## src/rtl/operand_fetch.sv

```systemverilog
// Operand fetch stage: accepts one instruction, reads the synchronous register file,
// and presents the instruction a cycle later with x0-forced, write-back-bypassed operands.
module operand_fetch #(
   parameter int ADW = 5,
   parameter int DPW = 32,
   parameter int ILW = 32
) (
   input  logic           clk,
   input  logic           rst,
   input  logic           flush,
   input  logic           in_valid,
   output logic           in_ready,
   input  logic [ILW-1:0] in_instr,
   input  logic [DPW-1:0] in_pc,
   output logic [ADW-1:0] rf_addr_1,
   output logic [ADW-1:0] rf_addr_2,
   input  logic [DPW-1:0] rf_rd_1,
   input  logic [DPW-1:0] rf_rd_2,
   input  logic           wb_we,
   input  logic [ADW-1:0] wb_addr,
   input  logic [DPW-1:0] wb_data,
   output logic           out_valid,
   input  logic           out_ready,
   output logic [ILW-1:0] out_instr,
   output logic [DPW-1:0] out_pc,
   output logic [ADW-1:0] out_rd,
   output logic [DPW-1:0] out_rs1_val,
   output logic [DPW-1:0] out_rs2_val
);

   typedef enum logic [1:0] {
      IDLE  = 2'd0,
      FRESH = 2'd1,
      HELD  = 2'd2
   } state_t;

   state_t         state_r;
   state_t         state_next_s;
   logic [ILW-1:0] instr_r;
   logic [DPW-1:0] pc_r;
   logic           byp1_hit_r;
   logic           byp2_hit_r;
   logic [DPW-1:0] byp1_data_r;
   logic [DPW-1:0] byp2_data_r;
   logic [DPW-1:0] hold1_r;
   logic [DPW-1:0] hold2_r;
   logic [DPW-1:0] base1_s;
   logic [DPW-1:0] base2_s;
   logic [ADW-1:0] rs1_s;
   logic [ADW-1:0] rs2_s;
   logic           accept_s;
   logic           hold_en_s;

   // x0 reads as zero; a same-cycle write-back wins over the base operand.
   function automatic logic [DPW-1:0] resolve(
      input logic [ADW-1:0] rs,
      input logic [DPW-1:0] base,
      input logic           we,
      input logic [ADW-1:0] waddr,
      input logic [DPW-1:0] wdata
   );
      if (rs == {ADW{1'b0}}) begin
         return {DPW{1'b0}};
      end else if (we && (waddr == rs)) begin
         return wdata;
      end else begin
         return base;
      end
   endfunction

   assign rf_addr_1 = in_instr[19:15];
   assign rf_addr_2 = in_instr[24:20];
   assign rs1_s     = instr_r[19:15];
   assign rs2_s     = instr_r[24:20];
   assign out_valid = (state_r != IDLE);
   assign out_instr = instr_r;
   assign out_pc    = pc_r;
   assign out_rd    = instr_r[11:7];
   assign in_ready  = !flush && ((state_r == IDLE) || out_ready);
   assign accept_s  = in_valid && in_ready;
   assign hold_en_s = (state_r != IDLE) && !out_ready && !flush;

   // Next-state selection; flush overrides every other transition.
   always_comb begin
      state_next_s = state_r;
      if (flush) begin
         state_next_s = IDLE;
      end else if (accept_s) begin
         state_next_s = FRESH;
      end else if ((state_r != IDLE) && out_ready) begin
         state_next_s = IDLE;
      end else if (state_r == FRESH) begin
         state_next_s = HELD;
      end else begin
         state_next_s = state_r;
      end
   end

   // Base operand: register file (or its same-edge bypass) when fresh, hold registers when stalled.
   always_comb begin
      base1_s = hold1_r;
      base2_s = hold2_r;
      case (state_r)
         FRESH: begin
            base1_s = byp1_hit_r ? byp1_data_r : rf_rd_1;
            base2_s = byp2_hit_r ? byp2_data_r : rf_rd_2;
         end
         HELD: begin
            base1_s = hold1_r;
            base2_s = hold2_r;
         end
         default: begin
            base1_s = hold1_r;
            base2_s = hold2_r;
         end
      endcase
   end

   assign out_rs1_val = resolve(rs1_s, base1_s, wb_we, wb_addr, wb_data);
   assign out_rs2_val = resolve(rs2_s, base2_s, wb_we, wb_addr, wb_data);

   // State, held instruction, same-edge bypass capture and stall hold registers.
   always_ff @(posedge clk or posedge rst) begin
      if (rst) begin
         state_r     <= IDLE;
         instr_r     <= {ILW{1'b0}};
         pc_r        <= {DPW{1'b0}};
         byp1_hit_r  <= 1'b0;
         byp2_hit_r  <= 1'b0;
         byp1_data_r <= {DPW{1'b0}};
         byp2_data_r <= {DPW{1'b0}};
         hold1_r     <= {DPW{1'b0}};
         hold2_r     <= {DPW{1'b0}};
      end else begin
         state_r <= state_next_s;
         if (accept_s) begin
            instr_r     <= in_instr;
            pc_r        <= in_pc;
            byp1_hit_r  <= wb_we && (wb_addr == in_instr[19:15]);
            byp2_hit_r  <= wb_we && (wb_addr == in_instr[24:20]);
            byp1_data_r <= wb_data;
            byp2_data_r <= wb_data;
         end
         // Capturing the forwarded value also folds in any matching write this cycle.
         if (hold_en_s) begin
            hold1_r <= out_rs1_val;
            hold2_r <= out_rs2_val;
         end
      end
   end

endmodule

```

## config.mk

```make
export PLATFORM = ihp-sg13g2
export DESIGN_NAME = operand_fetch
export DESIGN_NICKNAME = d
export VERILOG_FILES = /design/src/rtl/operand_fetch.sv
export SDC_FILE = /design/constraint.sdc
export NUM_CORES = 1
export LEC_CHECK = 0
export BUFFER_PORTS_ARGS = -buffer_cell sg13g2_buf_2
export CAP_MARGIN = 20
export CORE_ASPECT_RATIO = 2
export CORE_MARGIN = 30
export CORE_UTILIZATION = 45
export CTS_CLUSTER_DIAMETER = 60
export CTS_CLUSTER_SIZE = 7
export DETAILED_ROUTE_END_ITERATION = 12
export MAX_ROUTING_LAYER = Metal4
export PLACE_DENSITY = 0.73
export SYNTH_ARGS = -nofsm -noshare
export SYNTH_HDL_FRONTEND = slang
export SYNTH_SLANG_ARGS = --single-unit
```

## constraint.sdc

```tcl
create_clock -name clk -period 9.2 [get_ports clk]
set_clock_uncertainty 0.1 [all_clocks]
set_input_delay 1.84 -clock clk [delete_from_list [all_inputs] [get_ports clk]]
set_output_delay 1.84 -clock clk [all_outputs]
set_load 0.05 [all_outputs]
```

Word level (Yosys, flattened, before mapping)
Cells that the tools add are included.
{ "totals": {"reg_bits": 164, "inputBits": 171, "out_inout_bits": 145, "wordCells": 42} }
{ "op_classes": {"eq_ne": 5, "muxes": 12, "n_reduce_logical": 17} }
{ "ops": {"columns": ["op", "count"], "rows": [
  ["32-bit 2-to-1 mux", 8],
  ["5-bit equality test", 4],
  ["5-bit zero test", 2],
  ["1-bit logical AND", 9],
  ["2-bit 2-to-1 mux", 4],
  ["4-bit nonzero test", 1],
  ["2-bit by 1-bit equality test with 1-bit output, second input constant", 1],
  ["1-bit zero test", 2],
  ["2-bit zero test", 1],
  ["2-bit nonzero test", 1],
  ["1-bit logical OR", 1]
]} }

Longest topological paths before layout
Gate-level depths: netlist of run 1.
{ "depth": {"ltp_word": 6, "ltp_mapped": 8, "ltp_nobuf": 5} }

Worst setup path after synthesis of run 1
Ideal clock, no wire load.
{ "synth_path": {"kind": "input -> output", "startpoint": "input port wb_addr[0]", "endpoint": "output port out_rs2_val[10]", "arrival_ns": 2.898, "t_required_ns": 7.260, "setup_slack_ns": 4.362, "path_stages": 7, "path_buffers": 2, "cell_sequence": "xor2_1 > nor4_2 > and3_2 > buf_8 > buf_16 > mux2_1 > nor2_1"} }
{ "synth_via": {"elab_chain_cells": 4} }
{ "synth_rtl": {"columns": ["item", "line", "text"], "rows": [
  ["start: declaration", "20", "input logic [ADW-1:0] wb_addr,"],
  ["5-bit equality test", "64", "end else if (we && (waddr == rs)) begin"],
  ["1-bit logical AND", "64", null],
  ["32-bit 2-to-1 mux", "64", null],
  ["32-bit 2-to-1 mux", "62", "if (rs == {ADW{1'b0}}) begin"],
  ["end: declaration", "28", "output logic [DPW-1:0] out_rs2_val"]
]} }
No other way between the ends.

Worst setup path after layout of run 1
{ "layout_path": {"startpoint": "input port wb_addr[0]", "endpoint": "output port out_rs1_val[18]"} }
{ "layout_via": {"elab_chain_cells": 4} }
{ "layout_rtl": {"columns": ["item", "line", "text"], "rows": [
  ["5-bit equality test", "64", null],
  ["1-bit logical AND", "64", null],
  ["32-bit 2-to-1 mux", "64", null],
  ["32-bit 2-to-1 mux", "62", null],
  ["end: declaration", "27", "output logic [DPW-1:0] out_rs1_val,"]
]} }
No other way between the ends.

==> results, run 1 <==
- The mean area per synthesized cell is 20.5 µm².
- The final core area utilization is 56.5%.
- The final-report max-slew violation count is 0.
- The count of nets after finishing is about 1400.
- The startpoint kind of the worst setup timing path is an input pin.
- Counting every net in the synthesized netlist gives 1005.
- The setup check on the worst reg-to-reg path leaves a slack of about 6.7 ns.
- At the end of routability-driven placement, the weighted congestion stood at 0.747.
- The post-route non-filler standard cell count is 1227.
- At the pin with the least slew margin, the transition time is 0.603 ns.
- The checks that failed: max-fanout violations.
- Counting distinct cell types in the post-synthesis netlist gives 28.
- Once detailed placement completed, the half-perimeter wirelength came to about 36000 µm.
- The root buffer cell chosen for the clock tree is sg13g2_buf_8.
- The run finished, with violations left.
- The main flop type after synthesis is sg13g2_dfrbpq_1.
- After routing, the total negative slack on setup checks comes to 0 ns.
- Setup repair after global routing left no endpoint under its margin.
- Counting instances, the worst hold path has a depth of 2.
- The peak clock frequency supported by timing is ~0.18 GHz.
- The number of DRC markers after the initial detailed-route iteration is around 280.
- Once detail routing completed, the nets flagged for antenna violations numbered 0.
- The path type of the worst min-delay path is reg2reg.
- The global routing usage summed across all routing layers is 12.0%.
- After synthesis, flip-flops and latches occupy 47.1% of the total area.
- The floorplan has 72 rows.
- The number of max-cap violations is 0.
- By area the synthesized netlist is led by sg13g2_dfrbpq_1 47%, sg13g2_mux2_1 21%, sg13g2_mux2_2 7.0%.
- After detailed routing, the average wire length per cell comes to 35.1 µm.
- The via count of the first global-routing pass is 7954.
- Data arrives at the worst endpoint at 3.75 ns.
- The sequential cell area in the final layout is around 0.0080 mm².
- For the worst-skew pair, the clock arrives at the later sink with an insertion delay of 0.38 ns.
- The ratio of total power to cell area is 128 mW/mm².
- The number of vias per cell after detailed routing is 5.81.
- For this run the aggregate overflow at the end of global routing stands at 0.
- The share of the clock period used by the worst path after layout is 61.9%.
- Synthesis produced 834 cells.
- Measured along the y axis, the die boundary spans 335 µm.
- The critical path data required time is about 7.3 ns.
- The number of max-fanout violations in the final report is 1.
- TritonCTS built the clock tree.
- After synthesis the cells add up to 0.0171 mm².
- The number of input and output port buffers inserted is 315.
- The post-cts resize count is 0.
- The worst-case IR drop observed on VDD is 2250 µV.
- The shortest clock period the worst path allows after layout is ~5.7 ns.
- The count of cells along the worst register-to-register path is 8.
- The area of the die is roughly 0.066 mm².
- The total detailed-routing wirelength is 43000 µm.
- Of all nets on the critical path, the largest fanout is 8.
- The slowest stage of the critical path is the sg13g2_buf_1 cell.
- The DRC violation count after routing is 0.
- The placeable core region is ~0.037 mm².
- After clock tree synthesis, the clock-pin slew on the worst setup and hold paths is 0.03 ns.
- The initial standard-cell utilization of the core is 45.7%.
- The number of antenna diodes in the final layout is 0.
- The synthesis-stage register bit count is roughly 160.
- The most used standard cell by instance count after synthesis is sg13g2_mux2_1.
- The first global-routing pass estimated 62400 µm of wire.
- The H-tree depth reported by CTS is 5.
- The standby leakage power is between 1000 and 1500 nW.
- The top-area cell type share of the netlist area is between 40 and 50%.
- The flow inserted 0 tap cells.
- Measured along the x axis, the die boundary spans 198 µm.
- After filler insertion, the fill cell instance count of the layout stands at 1993.
- Counting stages on the worst path, the most repeated cell is sg13g2_buf_1.
- The setup violation total in the final timing report is 0.
- After detailed placement, the design holds a cell count of around 1200.
- The area growth from synthesis to final layout is 23.6%.
- The initial antenna violation count is 0.
- The critical path is of the in2out type.
- The worst setup path is captured at a primary output.
- The clock passes through at most 3 buffers.
- The number of placed I/O pins is between 300 and 400.
- Entering global routing, the biggest net connects 17 pins.
- In this run the tightest slew margin relative to its limit is roughly 76%.
- For this design, the sink count on the clock tree is 164.
- The stage delay of the slowest cell on the critical path is 0.29 ns.
- After layout, the design draws a total of 0.00270 W.
- The number of hold buffers added after cts is 0.
- Counting instances in the post-synthesis netlist gives the leading cell types as 196 x sg13g2_mux2_1, 164 x sg13g2_dfrbpq_1, 60 x sg13g2_mux2_2.
- Across all layers, the routed design uses 7128 vias.
- The post-CTS setup buffer count is 0.
- The number of iterations in the first detailed-routing pass is 4.
- In the final layout, the multi-input gates occupy 0.00775 mm².
- The number of failing hold endpoints at the final stage is 0.
- The clock buffer count from CTS is around 50.
- The count of synthesis-stage warnings from yosys is 1.
- The layout cell share with drive strength beyond 1 is 37.4%.
- The cell taking the most area after synthesis is sg13g2_dfrbpq_1.
- The critical path goes through buf_2 -> xor2_1 -> nor4_2 -> and3_1 -> buf_1 -> buf_1 -> buf_1 -> mux2_2 -> nor2b_2 -> buf_2.
worst paths after layout:
path,to,from
min reg2reg,hold2_r[30],hold2_r[30]
min in group asynchronous,out_instr[30],rst
min,hold2_r[30],hold2_r[30]
max,out_rs1_val[18],wb_addr[0]
max reg2reg,hold1_r[1],out_instr[16]
max in group asynchronous,out_instr[23],rst
critical path, delay by kind of cell:
family	cells	cell delay (ns)
multiplexers	1	0.24
XOR/XNOR	1	0.12
AND/OR/NAND/NOR	3	0.49
buffers and inverters	5	1.05
layout by cell type, fill, tap and decap left out, types with 30 or more instances in the layout:
master / n
sg13g2_a21o_1: 32
sg13g2_a21oi_1: 33
sg13g2_and2_1: 32
sg13g2_buf_1: 101
sg13g2_buf_2: 315
sg13g2_buf_8: 33
sg13g2_dfrbpq_1: 164
sg13g2_inv_1: 41
sg13g2_mux2_1: 196
sg13g2_mux2_2: 60
sg13g2_nand2_1: 32
sg13g2_nor2_1: 35
sg13g2_nor2b_1: 37
sg13g2_nor2b_2: 30
sg13g2_o21ai_1: 35
layer usage:
metal | part of all wire [%] | global-route usage, % | wire (µm)
Metal2 | 54 | 21.4 | 23000
Metal3 | 45 | 13.9 | 19600
Metal4 | 0.93 | 0 | 399
Metal5 | 0 | - | 0
registers in the layout (all words and copies together), names as in the netlist:
name         cells
state_r          2
byp1_hit_r       1
hold1_r         32
byp1_data_r     32
out_instr       32
hold2_r         32
byp2_hit_r       1
out_pc          32
stage by stage:
stage / worst slack (ns) / cell area (µm²) / hold WS, ns
floorplan: 4.26 / 17100 / 0.160
global placement: 3.52 / 19600 / 0.169
detailed placement: 3.48 / 19600 / 0.175
CTS: 3.48 / 21100 / 0.181
global route: 3.36 / 21100 / 0.197
finish: 3.51 / 21100 / 0.177
power by group:
| part | switching (W) | total [W] | internal [W] |
|---|---|---|---|
| clock | 0.000236 | 0.000753 | 0.000517 |
| combinational | 0.000412 | 0.000718 | 0.000306 |
| sequential | 0.0000571 | 0.00122 | 0.00117 |
| total | 0.000705 | 0.00270 | 0.00199 |
area by class of cell:
cell class / count / share of cell area, %
clock inverters: 4 / 0.103
repair buffers: 416 / 17.0
clock buffers: 49 / 7.13
inverters: 37 / 0.955
multi-input cells: 557 / 36.7
flip-flops and latches: 164 / 38.1
logic make-up (layout without fill, tap and decap cells):
kind of cell           after synthesis  in the layout  share of synthesized area, %
multiplexers                       256            256                          27.8
AND/OR/NAND/NOR                    181            181                          9.84
flip-flops                         164            164                          47.1
buffers and inverters              113            506                          7.57
AO/OA/AOI/OAI                      100            100                          5.99
XOR/XNOR                            20             20                          1.70
No activity file was read; power rests on OpenSTA's default activity.
==> run 2, diff against run 1 <==
clock period = 5.6 ns   (was 9.2 ns; I/O delays follow)
==> run 2 against run 1 <==
The flow still finishes with violations (max-fanout violations). Setup slack worse by 1.9 ns. Sequential power up 65%. Total power rose by 64%. Clock power up 63%. Final area hardly changed. First-iteration DRC count is 7.1% higher. Critical endpoint is now out_rs1_val[4]. Core utilization about the same.
==> results, run 2 (synthesis gave the netlist of run 1 again) <==
- Global routing used 21.1% of the available Metal2 tracks.
- The peak clock frequency supported by timing is ~0.25 GHz.
- After detailed routing, the number of vias per cell comes to 5.88.
- Walking the worst path, the cells encountered are buf_2 -> xor2_1 -> nor4_2 -> and3_1 -> buf_1 -> buf_1 -> mux2_2 -> nor2b_2 -> buf_2.
- STA puts the critical path data required time at 4.38 ns.
- The placeable core region is 0.0374 mm².
- The critical path endpoint category is a primary output.
- The checks that failed: max-fanout violations.
- The global-route congestion overflow total is 0.
- On the critical path the largest part of the delay comes from buffers and inverters.
- The number of hold buffers added after cts is 0.
- At the end of routability-driven placement, the weighted congestion stood at ~0.75.
- In the final design database the tool counted 1395 nets.
- The worst path needs between 3 and 4 ns of the cycle, external delays included.
- The count of nets left with antenna violations once routing finished came out at 0.
- Across all hold checks on the routed design, the worst slack comes to 0.181 ns.
- The number of antenna diodes in the final layout is 0.
- The number of max-cap violations is 0.
- The number of iterations in the first detailed-routing pass is 4.
- The floorplan die width is ~200 µm.
- The critical path buffer and inverter count is 4.
- Setup violations remaining at the end of the flow were counted as 0.
- The global routing usage summed across all routing layers is a little under an eighth.
- The maximum number of pins on one net before global-route repair is 17.
- In this run, the number of DRC markers left after iteration 0 of detailed routing was ~300.
- The maximum root-to-sink buffer count is 3.
- The total clock sinks is 164.
- The layout cell share with drive strength beyond 1 is 37.4%.
- The global routing Metal3 resource utilization is 13.9%.
- In this run the critical register-to-register path is launched from out_instr[16].
- The share of the clock period used by the worst path after layout is 71.4%.
- The post-cts resize count is 0.
- The worst max-slew margin expressed relative to the limit is 77.0%.
- The placed wire-length estimate after detailed placement is 35600 µm.
- The first global-routing pass estimated 61900 µm of wire.
- The clock insertion delay at the later pin of the skew report is about 0.38 ns.
- Tracing the worst setup path back leads to its startpoint at wb_addr[0].
- Row generation in the floorplan step produced 72 rows.
- The number of failing hold endpoints at the final stage is 0.
- In the layout the commonest cells are 315 x sg13g2_buf_2, 196 x sg13g2_mux2_1, 164 x sg13g2_dfrbpq_1, 100 x sg13g2_buf_1, 60 x sg13g2_mux2_2.
- In this run the post-CTS setup repair buffer count came out at 0.
- For the worst setup path, the data arrival time is 2.78 ns.
- The path type of the worst min-delay path is reg2reg.
- The flow ran to the end, but the final reports show violations.
- The detail-routed net length per standard cell is 35.0 µm.
- The number of placed I/O pins is 316.
- The worst setup path is launched from an input pin.
- For this block, the routed nets add up to 42900 µm of wire.
- The most common library cell in the layout ignoring fill and taps is sg13g2_buf_2.
- The filler cells instantiated in the layout total 2030.
- The area growth from synthesis to final layout is 23.5%.
- The setup check on the worst reg-to-reg path leaves a slack of 2.98 ns.
- The kind of critical path is in2out.
- The cell at the root of the clock tree is sg13g2_buf_8.
- At the pin with the least slew margin, the transition time is 0.577 ns.
- The vias after detailed routing is 7209.
- TritonCTS built the clock tree.
- The routing layer with the top usage in global route is Metal2.
- The source of the worst hold timing path is hold2_r[18].
- The final-report max-slew violation count was 0.
- Summed over all cells, the static leakage comes to 1170 nW.
- The clock tree synthesis step divided the H-tree into 5 levels.
- Clock tree synthesis inserted a total of 49 buffers.
- The die height is 335 µm.
- VDD sags by at most 2260 µV.
- The number of max-fanout violations in the final report is 1.
- The initial antenna violation count is 0.
- The stage delay of the slowest cell on the critical path is roughly 0.29 ns.
- The DRC violation count after routing is 0.
- The clock edge transition at the registers on the reported setup and hold paths is 0.02 ns.
- In this run the power density over the cells is 210 mW/mm².
- Port buffering added 315 buffers.
- Setup repair after global routing left no endpoint under its margin.
- The slowest stage of the critical path belongs to the cell sg13g2_buf_1.
- The total negative slack is 0 ns.
- The worst-path maximum fanout is 8.
- The via count of the first global-routing pass is 7899.
- The initial standard-cell utilization of the core is about 46%.
- Global routing consumed, on the Metal4 layer, 0.113% of the routing resources.
- The die covers 0.0663 mm².
- The flow inserted 0 tap cells.
## run 2: changes by cell type in the layout (fill, tap and decap cells not counted), sizes merged
| cell | before | now |
|---|---|---|
| buf | 465 | 464 |
## run 2: through the flow
stage | util, % | cells | area, µm² | setup slack [ns] | total power, W
after floorplan | - | 834 | 17100 | 1.38 | 0.00289
after global placement | 52.4 | 1173 | 19600 | 1.60 | 0.00319
after detailed placement | 52.4 | 1173 | 19600 | 1.58 | 0.00321
after CTS | 56.5 | 1226 | 21100 | 1.57 | 0.00445
after global routing | 56.5 | 1226 | 21100 | 1.48 | 0.00458
final | 56.5 | 1226 | 21100 | 1.60 | 0.00442
## run 2: final timing paths
check / to / depth (start not counted)
setup / recovery: out_rs1_val[4] / 9
hold / removal: hold2_r[18] / 2
setup reg to reg: hold1_r[1] / 9
hold reg to reg: hold2_r[18] / 2
max in group asynchronous: hold1_r[17] / 6
min in group asynchronous: out_instr[28] / 2
## run 2: tightest hold or removal path: cells and delay by family (launching register included)
family / cells / cell delay, ns
AOI/OAI and AO/OA: 1 / 0.04
DFF: 1 / 0.17
and+or+nand+nor: 1 / 0.04
## run 2: final cells by class
cell class              instances  area [µm²]  area share, %
clock buffers                  49        1500           7.13
clock inverters                 4        21.8          0.103
inverters                      37         201          0.955
repair buffers                415        3580           17.0
multi-input cells             557        7750           36.7
flip-flops and latches        164        8030           38.1
## run 2: per-layer routing
metal   part of all wire, %  wire length [µm]  vias up
Metal5                    0                 0        -
Metal4                  1.9               816        0
Metal3                   46             19900       93
Metal2                   52             22200     3365
Metal1                    -                 -     3751
## run 2: report_power, final
| part | switching [W] | total (W) | internal (W) |
|---|---|---|---|
| logic | 0.000675 | 0.00118 | 0.000503 |
| registers | 0.0000932 | 0.00201 | 0.00192 |
| clock network | 0.000384 | 0.00123 | 0.000849 |
